[src/rtl/uart_cmd_pkg.sv]
// uart_cmd_pkg: FSM encoding, default error byte and checksum helper shared by the command interface.
package uart_cmd_pkg;
  typedef enum logic [2:0] {
    ST_IDLE,
    ST_GET_B,
    ST_GET_OP,
    ST_GET_CHK,
    ST_EXEC,
    ST_TX_START,
    ST_WAIT_TX
  } state_t;
  localparam logic [7:0] ERR_CODE_DEF = 8'hEE;
  function automatic logic chk_ok(input logic [63:0] a, input logic [63:0] b,
                                  input logic [63:0] op, input logic [63:0] chk);
    return (a ^ b ^ op) == chk;
  endfunction
endpackage

[src/rtl/frame_timer.sv]
// frame_timer: saturating inter-byte cycle counter that flags when LIMIT cycles have elapsed.
module frame_timer #(
  parameter int LIMIT = 100000
) (
  input  logic clk,
  input  logic rst,
  input  logic clear,
  input  logic enable,
  output logic expired
);
  localparam int W = $clog2(LIMIT + 1);
  logic [W-1:0] cnt_q, cnt_d;
  assign expired = cnt_q == W'(LIMIT);
  always_comb cnt_d = clear ? '0 : (enable && !expired) ? cnt_q + 1'b1 : cnt_q;
  always_ff @(posedge clk) cnt_q <= rst ? '0 : cnt_d;
endmodule

[src/rtl/uart_cmd_interface.sv]
// uart_cmd_interface: assembles A/B/opcode(/checksum) frames from a UART receiver,
// drives a combinational ALU and sends its result back through a UART transmitter.
module uart_cmd_interface
  import uart_cmd_pkg::*;
#(
  parameter int              DBIT     = 8,
  parameter int              CHK_EN   = 0,
  parameter int              TIMEOUT  = 100000,
  parameter logic [DBIT-1:0] ERR_CODE = DBIT'(ERR_CODE_DEF)
) (
  input  logic            i_clock,
  input  logic            i_reset,
  input  logic [DBIT-1:0] i_rx_data,
  input  logic            i_rx_done,
  input  logic            i_rx_ferr,
  input  logic            i_tx_done,
  output logic            o_tx_start,
  output logic [DBIT-1:0] o_tx_data,
  output logic [DBIT-1:0] o_alu_a,
  output logic [DBIT-1:0] o_alu_b,
  output logic [DBIT-1:0] o_alu_op,
  input  logic [DBIT-1:0] i_alu_result,
  output logic            o_busy,
  output logic            o_err,
  output logic            o_overrun
);
  state_t          state_q, state_d;
  logic [DBIT-1:0] alu_a_q, alu_a_d, alu_b_q, alu_b_d, alu_op_q, alu_op_d, tx_data_q, tx_data_d;
  logic            chk_bad_q, chk_bad_d, err_q, err_d, overrun_q, overrun_d;
  logic            rx_state, timing, accept, expired, sum_ok;
  assign rx_state = state_q inside {ST_IDLE, ST_GET_B, ST_GET_OP, ST_GET_CHK};
  assign timing   = state_q inside {ST_GET_B, ST_GET_OP, ST_GET_CHK};
  assign sum_ok   = chk_ok(64'(alu_a_q), 64'(alu_b_q), 64'(alu_op_q), 64'(i_rx_data));
  frame_timer #(.LIMIT(TIMEOUT)) u_timer (
    .clk    (i_clock),
    .rst    (i_reset),
    .clear  (accept),
    .enable (timing),
    .expired(expired)
  );
  always_comb begin
    state_d   = state_q;
    alu_a_d   = alu_a_q;
    alu_b_d   = alu_b_q;
    alu_op_d  = alu_op_q;
    tx_data_d = tx_data_q;
    chk_bad_d = chk_bad_q;
    err_d     = 1'b0;
    overrun_d = 1'b0;
    accept    = 1'b0;
    // a timeout wins over a byte arriving in the same cycle
    if (timing && expired) begin
      state_d = ST_IDLE;
      err_d   = 1'b1;
    end else if (rx_state && i_rx_done && i_rx_ferr) begin
      state_d = ST_IDLE;
      err_d   = 1'b1;
    end else if (rx_state && i_rx_done) begin
      accept = 1'b1;
      case (state_q)
        ST_IDLE: begin
          alu_a_d = i_rx_data;
          state_d = ST_GET_B;
        end
        ST_GET_B: begin
          alu_b_d = i_rx_data;
          state_d = ST_GET_OP;
        end
        ST_GET_OP: begin
          alu_op_d  = i_rx_data;
          chk_bad_d = 1'b0;
          state_d   = (CHK_EN != 0) ? ST_GET_CHK : ST_EXEC;
        end
        default: begin
          chk_bad_d = !sum_ok;
          err_d     = !sum_ok;
          state_d   = ST_EXEC;
        end
      endcase
    end else if (!rx_state && i_rx_done) begin
      overrun_d = 1'b1;
    end
    case (state_q)
      ST_EXEC: begin
        tx_data_d = chk_bad_q ? ERR_CODE : i_alu_result;
        state_d   = ST_TX_START;
      end
      ST_TX_START: state_d = ST_WAIT_TX;
      ST_WAIT_TX:  state_d = i_tx_done ? ST_IDLE : ST_WAIT_TX;
      default: ;
    endcase
  end
  always_ff @(posedge i_clock) begin
    if (i_reset) begin
      state_q   <= ST_IDLE;
      alu_a_q   <= '0;
      alu_b_q   <= '0;
      alu_op_q  <= '0;
      tx_data_q <= '0;
      chk_bad_q <= 1'b0;
      err_q     <= 1'b0;
      overrun_q <= 1'b0;
    end else begin
      state_q   <= state_d;
      alu_a_q   <= alu_a_d;
      alu_b_q   <= alu_b_d;
      alu_op_q  <= alu_op_d;
      tx_data_q <= tx_data_d;
      chk_bad_q <= chk_bad_d;
      err_q     <= err_d;
      overrun_q <= overrun_d;
    end
  end
  assign o_tx_start = state_q == ST_TX_START;
  assign o_busy     = state_q != ST_IDLE;
  assign o_tx_data  = tx_data_q;
  assign o_alu_a    = alu_a_q;
  assign o_alu_b    = alu_b_q;
  assign o_alu_op   = alu_op_q;
  assign o_err      = err_q;
  assign o_overrun  = overrun_q;
endmodule

[config.mk]
export PLATFORM = asap7
export DESIGN_NAME = uart_cmd_interface
export DESIGN_NICKNAME = d
export VERILOG_FILES = /design/src/rtl/uart_cmd_pkg.sv /design/src/rtl/frame_timer.sv /design/src/rtl/uart_cmd_interface.sv
export SDC_FILE = /design/constraint.sdc
export NUM_CORES = 1
export LEC_CHECK = 0
export BUFFER_PORTS_ARGS = -buffer_cell BUFx2_ASAP7_75t_R
export CAP_MARGIN = 30
export CORE_MARGIN = 1
export CORE_UTILIZATION = 45
export CORNER = WC
export CTS_CLUSTER_DIAMETER = 15
export DETAILED_ROUTE_END_ITERATION = 10
export HOLD_SLACK_MARGIN = 6.0
export PLACE_DENSITY = 0.68
export SETUP_SLACK_MARGIN = 50.0
export SLEW_MARGIN = 20
export SYNTH_ARGS = -nofsm -noshare
export SYNTH_HDL_FRONTEND = slang
export SYNTH_SLANG_ARGS = --single-unit
[constraint.sdc]
# times in ps, capacitances in fF
create_clock -name i_clock -period 1205 [get_ports i_clock]
set_input_delay 60.25 -clock i_clock [delete_from_list [all_inputs] [get_ports i_clock]]
set_output_delay 60.25 -clock i_clock [all_outputs]
set_load 2 [all_outputs]
Word-level counts from Yosys, hierarchy flattened --
Index checks and enable logic that the tools add are counted.
Word-level totals: memory bits (read-only) 0, memories 0, latch bits 0, input bits 21, register bits 55, memory bits (writable) 0
Cells by class: bitwise logic cells 5, shift-type cells 0, $add $sub $neg 1, multiplexer cells 16, reductions and logical operators 21, multipliers 0, div/mod/pow operators 0, magnitude comparators 0, equality and inequality tests 8
Operator list (count):
- adder 17 x 1 -> 17 bit (second input constant) | 1
- == test 17 bit (second input constant) | 1
- AND reduction 4 bit | 4
- bitwise XOR 8 bit | 2
- 2-to-1 mux 3 bit | 4
- == test 3 bit (second input constant) | 3
- one-hot mux 3 bit (3 select lines) | 1
- == test 8 bit | 1
- 2-to-1 mux 1 bit | 8
- 2-to-1 mux 8 bit | 1
- == test 3 x 2 -> 1 bit (second input constant) | 2
- one-hot mux 3 bit (2 select lines) | 1
- nonzero test 3 bit | 2
- nonzero test 6 bit | 1
- logical AND 1 bit | 5
- nonzero test 4 bit | 1
- OR reduction 2 bit | 2
- OR reduction 4 bit | 1
- == test 3 x 1 -> 1 bit (second input constant) | 1
- logical NOT 1 bit | 3
- logical NOT 3 bit | 1
- NOT 1 bit | 3
- OR reduction 3 bit | 1
- one-hot mux 1 bit (2 select lines) | 1

Depth between registers and ports, before layout --
Gate-level depths: netlist of run 1.
word-level depth 8, mapped depth 9, gate-level depth less buffers 5

Hierarchy --
From an unflattened synthesis of run 1, not the netlist that was laid out.
Second synthesis, totals: cells, all modules 351, area total of the unflattened synthesis 45.402 µm²
By module, submodules not included:
- uart_cmd_interface | seq. area each 11.081 µm², cells an instance 255, area each 32.659 µm², times used 1
- frame_timer | seq. area each 4.957 µm², cells an instance 96, area each 12.743 µm², times used 1

Worst setup path after synthesis of run 1 --
Ideal clock, no wire load.
path type reg2reg, start register u_timer.cnt_q[6], end register u_timer.cnt_q[16], required time 1175.8 ps, slack 765.1 ps, arrival time 410.8 ps, stages on the path, launching flop included 6, clock period less this slack 439.9 ps, library setup time 29.2 ps, cells stage by stage DFFHQNx1 -> OR5x1 -> OR4x1 -> OR5x1 -> OAI21x1 -> AND3x2
Between the ends: word-level cells in the longest chain between the ends 4, elaborated cells between the ends (all ways) 7
Ends and longest elaborated chain:
- from (decl) | line frame_timer.sv:12 | logic [W-1:0] cnt_q, cnt_d;
- from (signal assigned) | line frame_timer.sv:15 | always_ff @(posedge clk) cnt_q <= rst ? '0 : cnt_d;
- branches (longest 4 deep; another with adder 17 x 1 -> 17 bit)
Parallel ways; which one is timed is not known. A chain may end at the register's enable or synchronous reset.

Worst setup path in the final report of run 1 --
start register u_timer.cnt_q[11], end register alu_op_q[5] (netlist: o_alu_op[5])
Between the ends: word-level cells in the longest chain between the ends 4
Ends and longest elaborated chain:
- == test 17 bit | line frame_timer.sv:13 | assign expired = cnt_q == W'(LIMIT);
- logical AND 1 bit | line uart_cmd_interface.sv:52 | if (timing && expired) begin
- NOT 1 bit (no line)
- AND reduction 4 bit (no line)
- to (signal assigned) | line uart_cmd_interface.sv:107 | alu_op_q <= alu_op_d;
- to (decl) | line uart_cmd_interface.sv:28 | logic [DBIT-1:0] alu_a_q, alu_a_d, alu_b_q, alu_b_d, alu_op_q, alu_op_d, tx_data_q, tx_data_d;
No other way between the ends.

==> impl_metrics.py, run 1 <==
metrics = {
    "critical_path": {
        "critPathKind": "reg2reg",
        "startpoint_type_of_the_worst_setup_path": "flop",
        "critical_path_arrival_ps": 617,
        "setup.worst_path.end_class": "flop",
        "critPathMaxFanout": 27,
        "rr_worst_depth": 6,
        "worst-endpoint-required_ps": 1274,
    },
    "pwr": {
        "combinationalPowerShare_pct": 18.2,
        "power_leakage_nw": 635.6,
        "power.share.sequential_pct": 53.1,
        "power.switching_mw": 0.02318,
        "p_per_area_nw_per_um2": 1857,
        "p_clk_share_pct": 28.7,
        "p_int_mw": 0.06453,
        "worst_vdd_drop_v": 0.0005464,
        "power.switching_fraction_pct": 26.24,
    },
    "sta": {
        "max_freq_mhz": 1826,
        "fin_ws_ps": 657.4,
        "max_slew.worst_pin.slew_ps": 226.1,
        "setup_violations": 0,
        "finalWorstPathRequiredPeriod_ps": 547.6,
        "final_max_slew_viol_count": 0,
        "hold_viol_final": 0,
        "hold_slack_ps": 20.13,
        "finalSetupTns_ps": 0,
        "final_clock_skew_ps": 11.82,
        "slew-limit-headroom_pct": 29.33,
        "fin_crit_sh_pct": 45.45,
        "setup_repair_after_global_routing_missed_its_margin": "false",
    },
    "route": {
        "drt-vias-per-instance": 6.520,
        "totalWireLength_um": 760,
        "drc": 0,
        "routedLengthm2_um": 303,
        "final_antenna_net_count": 0,
        "routed_m4_length_um": 67,
        "vias": 2895,
        "wl_m3_um": 360,
        "drt_iter0_drc": 70,
        "routedWlPerCell_um": 1.712,
        "drt_first_pass_iters": 2,
    },
    "clocking": {
        "clkTransAtPathRegs_ps": 82,
        "htreeDepth": 2,
        "cts_made_buffers": 5,
        "postCtsSetupRepairBufs": 0,
        "cts.path.max_buffers": 2,
        "tritoncts_clock_tree": "built",
        "clock-root-buffer": "BUFx2_ASAP7_75t_R",
        "worstSkewPairLatency_ps": 93,
        "cts_sinks": 55,
    },
    "die": {
        "initial_utilization_pct": 45.69,
        "design.core.area_um2": 95.00,
        "dieHeight_um": 11.82,
        "core.rowCount": 36,
        "top_level_ports": 57,
        "die_area_um2": 139.7,
        "die_w_um": 11.82,
    },
    "yosys": {
        "synthArstFlopShare_pct": 0,
        "prevailing_post_synth_register_cell": "DFFHQNx1_ASAP7_75t_R",
        "yosysSeqAreaShare_pct": 36.95,
        "postSynthAreaPerCell_um2": 0.1269,
        "postSynthRegisterBits": 55,
        "mappedNetlistArea_um2": 43.41,
        "yosys_warning_count": 1,
        "synthCells": 342,
        "mappedNetlistNets": 363,
        "yosysUniqueCellTypes": 30,
    },
    "cells_and_area": {
        "fill_cells": 506,
        "finalCoreUtilization_pct": 50.08,
        "fin_nets": 392,
        "area_growth_syn_to_layout_pct": 9.606,
        "share_of_cells_above_drive_strength_1_pct": 42.47,
        "finalInstanceArea_um2": 47.57,
        "n_antenna_cell": 0,
    },
    "placed_design": {
        "dp_hpwl_um": 544,
        "placed_area_um2": 45.58,
        "gp_routability_congestion": 0.5247,
        "worst_setup_slack_before_clock_tree_synthesis_ps": 675.6,
        "placement.io_buffers": 56,
    },
    "global_routing": {
        "grt_first_pass_wirelength_um": 1190,
        "grt_start_max_net_pins": 36,
        "global_route.usage.total_pct": 6.487,
        "grt_remaining_overflow": 0,
        "first_global_vias": 2619,
    },
    "outcome": {
        "run_status": "finished, final reports clean",
    },
    "min_path": {
        "worstHoldPathType": "in2reg",
        "min_path_cells": 3,
    },
    "flow_run": {
        "max-cap-violations": 0,
    },
}
critical path: stages, from the launching register on:
cell and delay (ps):
DFFHQNx1_ASAP7_75t_R 117, AND4x1_ASAP7_75t_R 54, AND5x1_ASAP7_75t_R 69, AND4x1_ASAP7_75t_R 47, BUFx2_ASAP7_75t_R 103, OR2x2_ASAP7_75t_R 84
OA211x2_ASAP7_75t_R 47
cells in the mapped netlist, types with 2 or more instances:
| cell type | n | area share, % |
|---|---|---|
| DFFHQNx1_ASAP7_75t_R | 55 | 37 |
| INVx1_ASAP7_75t_R | 43 | 4.3 |
| OA211x2_ASAP7_75t_R | 33 | 8.9 |
| BUFx2_ASAP7_75t_R | 29 | 4.9 |
| NAND2x1_ASAP7_75t_R | 26 | 5.2 |
| XNOR2x2_ASAP7_75t_R | 22 | 8.1 |
| AND3x1_ASAP7_75t_R | 20 | 4.0 |
| OAI21x1_ASAP7_75t_R | 20 | 5.4 |
| OR3x1_ASAP7_75t_R | 15 | 3.0 |
| BUFx3_ASAP7_75t_R | 14 | 2.8 |
| OR2x2_ASAP7_75t_R | 11 | 2.2 |
| AND2x2_ASAP7_75t_R | 10 | 2.0 |
| OR4x1_ASAP7_75t_R | 9 | 2.1 |
| OR5x1_ASAP7_75t_R | 6 | 1.6 |
| AND4x1_ASAP7_75t_R | 5 | 1.2 |
| AO21x1_ASAP7_75t_R | 4 | 0.81 |
| NOR2x1_ASAP7_75t_R | 4 | 0.81 |
| BUFx12f_ASAP7_75t_R | 2 | 1.2 |
| BUFx6f_ASAP7_75t_R | 2 | 0.67 |
| XOR2x2_ASAP7_75t_R | 2 | 0.74 |
area by class of cell:
class / instances / area, um2 / area share, %
well taps: 72 / 2.100 / 4.413
flip-flops and latches: 55 / 16.04 / 33.71
inverters: 44 / 1.939 / 4.076
clock buffers: 6 / 0.8019 / 1.686
repair buffers: 69 / 5.030 / 10.57
multi-input cells: 196 / 21.27 / 44.71
clock inverters: 2 / 0.3937 / 0.8275
stage by stage:
step	power [mW]	cells
after CTS	0.08849	436
after global routing	0.09097	444
after detailed placement	0.06427	425
after floorplan	0.06203	342
final	0.08834	444
after global placement	0.06416	425
flip-flops by register name, summed over array words and instances (netlist names):
| signal | flops |
|---|---|
| o_overrun | 1 |
| o_tx_data | 8 |
| o_err | 1 |
| o_alu_a | 8 |
| o_alu_op | 8 |
| u_timer.cnt_q | 17 |
| state_q | 3 |
| o_alu_b | 8 |
| chk_bad_q | 1 |
cells in the final DEF, fill, tap and decap left out, drive strengths merged, types with 2 or more instances in the layout:
cell type,Yosys,layout
NAND2,26,26
XOR2,2,2
OR5,6,6
DFFHQN,55,55
OA211,33,33
AND4,5,5
NOR2,4,4
INV,44,45
BUF,47,75
OR2,11,11
OR4,9,9
OAI21,20,20
XNOR2,23,23
AND2,10,10
AND3,21,21
AO21,4,4
OR3,15,15
metal layers:
layer,part of all wire [%],global-route usage [%],up-vias
M7,0,0,-
M5,3.8,1.928,0
M3,47,12.48,155
M1,-,-,1178
M2,40,15.02,1530
M6,0,0,0
M4,8.8,2.413,32
repair_timing:
item / in CTS / in global routing
endpoints found under the hold margin: 3 / 21
resized for setup: 0 / 0
hold buffers: 3 / 8
path summary, 6_finish.rpt:
check / startpoint / endpoint / slack, ps
setup / recovery: u_timer.cnt_q[11] / o_alu_op[5] / 657
hold / removal: i_rx_ferr / state_q[2] / 20
setup reg to reg: u_timer.cnt_q[11] / o_alu_op[5] / 657
hold reg to reg: u_timer.cnt_q[10] / u_timer.cnt_q[10] / 102
kinds of logic after synthesis:
family	count (synthesis)	synth area share [%]
buffers and inverters	91	14.04
XOR/XNOR	25	9.271
flip-flops	55	36.95
AO/OA/AOI/OAI	62	16.63
AND/OR/NAND/NOR	109	23.11
power groups by stage:
stage	clock network, mW	logic [mW]	registers [mW]
4_1_cts	0.0257	0.0159	0.0469
2_1_floorplan	0	0.0140	0.0480
3_5_place_dp	0	0.0157	0.0486
6_report	0.0253	0.0161	0.0469
3_3_place_gp	0	0.0156	0.0486
5_1_grt	0.0269	0.0170	0.0471
(Power assumes the default switching activity.)
==> run 2: changes to the inputs <==
--- a/config.mk
+++ b/config.mk
@@ -13,7 +13,7 @@
 export CTS_CLUSTER_DIAMETER = 15
 export DETAILED_ROUTE_END_ITERATION = 10
 export HOLD_SLACK_MARGIN = 6.0
-export PLACE_DENSITY = 0.68
+export PLACE_DENSITY = 0.7
 export SETUP_SLACK_MARGIN = 50.0
 export SLEW_MARGIN = 20
 export SYNTH_ARGS = -nofsm -noshare
==> constraint.sdc (replaced) <==
# times in ps, capacitances in fF
create_clock -name i_clock -period 460 [get_ports i_clock]
set_input_delay 23 -clock i_clock [delete_from_list [all_inputs] [get_ports i_clock]]
set_output_delay 23 -clock i_clock [all_outputs]
set_load 2 [all_outputs]
==> run 2 against run 1 <==
- sequential share of layout area decreased by 3.3 points
- global-route usage rose by 0.68 points
- register-to-register slack worse by 630 ps
- maximum frequency increased by 27%
- sequential power rose to 2.6 times the previous value
- non-clock buffer count increased by 56
- power increased to 2.8 times the previous value
==> impl_metrics.py, run 2 (same netlist as run 1, synthesis figures left out) <==
metrics = {
    "sta": {
        "setup_violations": 0,
        "slew-limit-headroom_pct": 51.39,
        "final_clock_skew_ps": 11.36,
        "max_freq_mhz": 2311,
        "hold_viol_final": 0,
        "max_slew.worst_pin.slew_ps": 155.5,
        "fin_crit_sh_pct": 94.07,
        "setup_repair_after_global_routing_missed_its_margin": "true",
        "finalSetupTns_ps": 0,
        "finalWorstPathRequiredPeriod_ps": 432.7,
        "final_max_slew_viol_count": 0,
    },
    "pwr": {
        "worst_vdd_drop_v": 0.001854,
        "power_leakage_nw": 751.0,
        "p_per_area_nw_per_um2": 4764,
    },
    "cells_and_area": {
        "share_of_cells_above_drive_strength_1_pct": 50.93,
        "largest_register_ffs": 17,
        "fin_nets": 448,
        "fill_cells": 491,
        "largest-register": "u_timer.cnt_q",
        "finalInstanceArea_um2": 52.69,
        "n_antenna_cell": 0,
        "final_common_cell": "BUFx2_ASAP7_75t_R",
        "area_growth_syn_to_layout_pct": 21.40,
        "most_frequent_cells_in_the_layout": "119 x BUFx2_ASAP7_75t_R, 55 x DFFHQNx1_ASAP7_75t_R, 43 x INVx1_ASAP7_75t_R",
    },
    "die": {
        "core.rowCount": 36,
        "initial_utilization_pct": 45.69,
        "die_area_um2": 139.7,
        "design.core.area_um2": 95.00,
        "top_level_ports": 57,
        "dieHeight_um": 11.82,
        "die_w_um": 11.82,
    },
    "global_routing": {
        "grt_start_max_net_pins": 36,
        "grt_remaining_overflow": 0,
        "global_route.usage.total_pct": 7.168,
        "grt_first_pass_wirelength_um": 1321,
        "first_global_vias": 3015,
    },
    "route": {
        "totalWireLength_um": 825,
        "drc": 0,
        "wl_m3_um": 395,
        "drt_iter0_drc": 92,
        "drt-vias-per-instance": 6.266,
        "routedLengthm2_um": 328,
        "vias": 3133,
        "routedWlPerCell_um": 1.650,
        "drt_first_pass_iters": 3,
        "routed_m4_length_um": 68,
        "final_antenna_net_count": 0,
    },
    "clocking": {
        "cts.path.max_buffers": 2,
        "clkTransAtPathRegs_ps": 82,
        "cts_made_buffers": 5,
        "worstSkewPairLatency_ps": 91,
        "tritoncts_clock_tree": "built",
        "cts_sinks": 55,
        "clock-root-buffer": "BUFx2_ASAP7_75t_R",
        "htreeDepth": 2,
    },
    "placed_design": {
        "placed_area_um2": 47.28,
        "placement.io_buffers": 56,
        "gp_routability_congestion": 0.5351,
        "dp_hpwl_um": 588.8,
    },
    "critical_path": {
        "worst-endpoint-required_ps": 531,
        "critPathMaxFanout": 4,
        "startpoint_type_of_the_worst_setup_path": "flop",
        "setup.worst_path.end_class": "flop",
        "startpoint": "u_timer.cnt_q[8]",
        "critical_path_arrival_ps": 504,
        "r2r-end": "u_timer.cnt_q[16]",
        "rr_worst_depth": 5,
        "ff2ff_setup_slack_ps": 27,
        "crit_end": "u_timer.cnt_q[16]",
        "timing.rr.start": "u_timer.cnt_q[8]",
        "critPathKind": "reg2reg",
    },
    "outcome": {
        "run_status": "finished, final reports clean",
    },
    "min_path": {
        "worstHoldPathType": "in2reg",
    },
    "flow_run": {
        "max-cap-violations": 0,
    },
}
==> run 2: worst min-delay path by stage <==
stage | slack, ps | depth (start not counted) | startpoint | to
6_report | 18 | 5 | i_reset | state_q[1]
2_1_floorplan | 20 | 1 | i_reset | state_q[1]
3_3_place_gp | 60 | 2 | i_reset | state_q[1]
3_5_place_dp | 58 | 2 | i_reset | state_q[1]
5_1_grt | 13 | 5 | i_alu_result[4] | o_tx_data[4]
4_1_cts | 15 | 5 | i_reset | state_q[1]
==> run 2: metrics by stage <==
stage	util [%]	cells	setup WS [ps]	hold WS (ps)	total power [mW]
2_1_floorplan	-	342	29.81	19.53	0.1621
3_3_place_gp	49.77	445	35.60	60.12	0.1689
3_5_place_dp	49.77	445	30.05	58.28	0.1692
4_1_cts	54.70	494	18.98	14.71	0.2519
5_1_grt	55.46	500	17.89	12.94	0.2578
6_report	55.46	500	27.29	18.12	0.2510
==> run 2: worst max-delay path: stages, from the launching register on <==
cell	delay [ps]
DFFHQNx1_ASAP7_75t_R	109
OR5x1_ASAP7_75t_R	66
OR4x1_ASAP7_75t_R	69
OR5x1_ASAP7_75t_R	99
OAI21x1_ASAP7_75t_R	26
AND3x2_ASAP7_75t_R	43
==> run 2: report_power, final <==
group	total [mW]	switching [mW]	internal, mW
sequential	0.122	0.00387	0.118
combinational	0.0474	0.0202	0.0266
clock	0.0821	0.0375	0.0446
total	0.251	0.0616	0.189
==> run 2: final cells by class <==
class,instances,area [um2],area share [%]
repair buffers,125,9.535,18.10
flip-flops and latches,55,16.04,30.44
clock inverters,1,0.1166,0.2214
well taps,72,2.100,3.985
inverters,44,1.939,3.680
clock buffers,7,1.239,2.352
multi-input cells,196,21.72,41.23
==> run 2: metal layers <==
layer	track usage (%)	part of all wire, %
M7	0	0
M6	0	0
M5	2.108	3.9
M4	2.501	8.2
M3	14.89	48
M2	15.44	40
==> run 2: what timing repair did <==
action	CTS	global route
setup buffers	9	6
pin swaps	6	18
hold buffers	32	0
gates resized for setup	11	6
endpoints found under the setup margin	27	35
endpoints found under the hold margin	36	0
==> run 3: changes to the inputs <==
--- a/config.mk
+++ b/config.mk
@@ -8,12 +8,12 @@
 export BUFFER_PORTS_ARGS = -buffer_cell BUFx2_ASAP7_75t_R
 export CAP_MARGIN = 30
 export CORE_MARGIN = 1
-export CORE_UTILIZATION = 45
+export CORE_UTILIZATION = 51
 export CORNER = WC
 export CTS_CLUSTER_DIAMETER = 15
 export DETAILED_ROUTE_END_ITERATION = 10
 export HOLD_SLACK_MARGIN = 6.0
-export PLACE_DENSITY = 0.7
+export PLACE_DENSITY = 0.77
 export SETUP_SLACK_MARGIN = 50.0
 export SLEW_MARGIN = 20
 export SYNTH_ARGS = -nofsm -noshare
==> run 3 against run 2 <==
- worst hold slack lost 1.3 ps
- sequential power is essentially flat
- sequential share of layout area grew 0.14 points
- combinational power is essentially flat
- clock skew shrank 0.44 ps
- largest cell class unchanged
- largest power group unchanged
==> impl_metrics.py, run 3 (same netlist as run 1, synthesis figures left out) <==
metrics = {
    "cells_and_area": {
        "fin_nets": 453,
        "final_common_cell": "BUFx2_ASAP7_75t_R",
        "multiInputGateArea_um2": 21.52,
        "final-seq-area_um2": 16.04,
        "largest_register_ffs": 17,
        "fill_cells": 410,
        "n_antenna_cell": 0,
        "largest-register": "u_timer.cnt_q",
        "finalCoreUtilization_pct": 64.14,
        "area_growth_syn_to_layout_pct": 20.86,
        "most_frequent_cells_in_the_layout": "124 x BUFx2_ASAP7_75t_R, 55 x DFFHQNx1_ASAP7_75t_R, 41 x INVx1_ASAP7_75t_R",
        "share_of_cells_above_drive_strength_1_pct": 51.27,
    },
    "sta": {
        "fin_ws_ps": 39.64,
        "max_freq_mhz": 2379,
        "hold_viol_final": 0,
        "final_clock_skew_ps": 10.91,
        "setup_violations": 0,
        "final_max_slew_viol_count": 0,
        "hold_slack_ps": 16.87,
        "finalSetupTns_ps": 0,
        "max_slew.worst_pin.slew_ps": 156.1,
        "fin_crit_sh_pct": 91.38,
        "finalWorstPathRequiredPeriod_ps": 420.4,
        "slew-limit-headroom_pct": 51.21,
        "setup_repair_after_global_routing_missed_its_margin": "true",
    },
    "global_routing": {
        "grt_remaining_overflow": 0,
        "first_global_vias": 2925,
        "grt_first_pass_wirelength_um": 1303,
        "grt_start_max_net_pins": 26,
        "global_route.usage.total_pct": 7.843,
    },
    "clocking": {
        "clkTransAtPathRegs_ps": 82,
        "htreeDepth": 2,
        "cts_made_buffers": 5,
        "worstSkewPairLatency_ps": 91,
        "clock-root-buffer": "BUFx2_ASAP7_75t_R",
        "cts.path.max_buffers": 2,
        "tritoncts_clock_tree": "built",
        "cts_sinks": 55,
    },
    "route": {
        "drt_iter0_drc": 64,
        "vias": 3166,
        "final_antenna_net_count": 0,
        "drc": 0,
        "routedLengthm2_um": 322,
        "totalWireLength_um": 806,
        "drt_first_pass_iters": 4,
        "routedWlPerCell_um": 1.615,
        "routed_m4_length_um": 74,
        "wl_m3_um": 384,
        "drt-vias-per-instance": 6.345,
    },
    "die": {
        "design.core.area_um2": 81.79,
        "die_w_um": 11.23,
        "top_level_ports": 57,
        "die_area_um2": 126.0,
        "initial_utilization_pct": 53.07,
        "core.rowCount": 33,
        "dieHeight_um": 11.23,
    },
    "min_path": {
        "worstHoldPathType": "in2reg",
        "min_path_cells": 5,
    },
    "critical_path": {
        "setup.worst_path.end_class": "flop",
        "worst-endpoint-required_ps": 528,
        "ff2ff_setup_slack_ps": 40,
        "critPathMaxFanout": 4,
        "rr_worst_depth": 6,
        "startpoint_type_of_the_worst_setup_path": "flop",
        "critPathKind": "reg2reg",
        "critical_path_arrival_ps": 488,
    },
    "pwr": {
        "p_per_area_nw_per_um2": 4495,
        "worst_vdd_drop_v": 0.001869,
        "power_leakage_nw": 756.6,
        "totalPowerFinal_mw": 0.2358,
    },
    "placed_design": {
        "placement.io_buffers": 56,
        "dp_hpwl_um": 580.1,
        "worst_setup_slack_before_clock_tree_synthesis_ps": 31.10,
        "gp_routability_congestion": 0.5273,
    },
    "flow_run": {
        "max-cap-violations": 0,
    },
    "outcome": {
        "run_status": "finished, final reports clean",
    },
}
==> run 3: cell count changes in the layout (fill, tap and decap cells not counted), moves of 2 or more <==
cell | previous run | this run
BUFx2_ASAP7_75t_R | 119 | 124
BUFx6f_ASAP7_75t_R | 4 | 6
INVx1_ASAP7_75t_R | 43 | 41
INVx2_ASAP7_75t_R | 1 | 3
==> run 3: repair_timing <==
action,4_1_cts,5_1_grt
setup endpoints to repair,27,37
pin swaps,8,16
resized for setup,2,10
setup buffers,11,9
hold endpoints to repair,36,0
hold buffers,32,0
==> run 3: worst paths after layout <==
kind,from,endpoint
hold / removal,i_reset,state_q[1]
hold reg to reg,u_timer.cnt_q[14],u_timer.cnt_q[14]
setup / recovery,u_timer.cnt_q[2],u_timer.cnt_q[12]
setup reg to reg,u_timer.cnt_q[2],u_timer.cnt_q[12]
==> run 3: layer usage <==
metal	track usage (%)	share of wire (%)
M2	17.72	40
M3	15.79	48
M4	2.679	9.2
M5	1.910	3.0
M6	0	0
M7	0	0
==> run 3: stage by stage <==
step           cells  cell area, um2
3_5_place_dp     439           47.20
3_3_place_gp     439           47.20
4_1_cts          490           51.57
2_1_floorplan    342           43.73
6_report         499           52.46
5_1_grt          499           52.46
==> run 3: final cells by class <==
class / count / area share, %
Clock inverter: 1 / 0.1946
Clock buffer: 7 / 1.751
Tap cell: 66 / 3.669
Sequential cell: 55 / 30.57
Multi-Input combinational cell: 196 / 41.02
Timing Repair Buffer: 130 / 19.04
Inverter: 44 / 3.752
==> run 3: report_power, final <==
part	internal [mW]	switching [mW]	total [mW]
clock network	0.0304	0.0368	0.0672
logic	0.0265	0.0201	0.0472
registers	0.117	0.00386	0.121
total	0.174	0.0607	0.236
==> run 3: critical path: stages, from the launching register on <==
cell and delay (ps):
DFFHQNx1_ASAP7_75t_R 103, OR4x1_ASAP7_75t_R 71, OR4x1_ASAP7_75t_R 72, BUFx3_ASAP7_75t_R 38, OR3x1_ASAP7_75t_R 54, NAND2x1_ASAP7_75t_R 21
AND3x1_ASAP7_75t_R 38
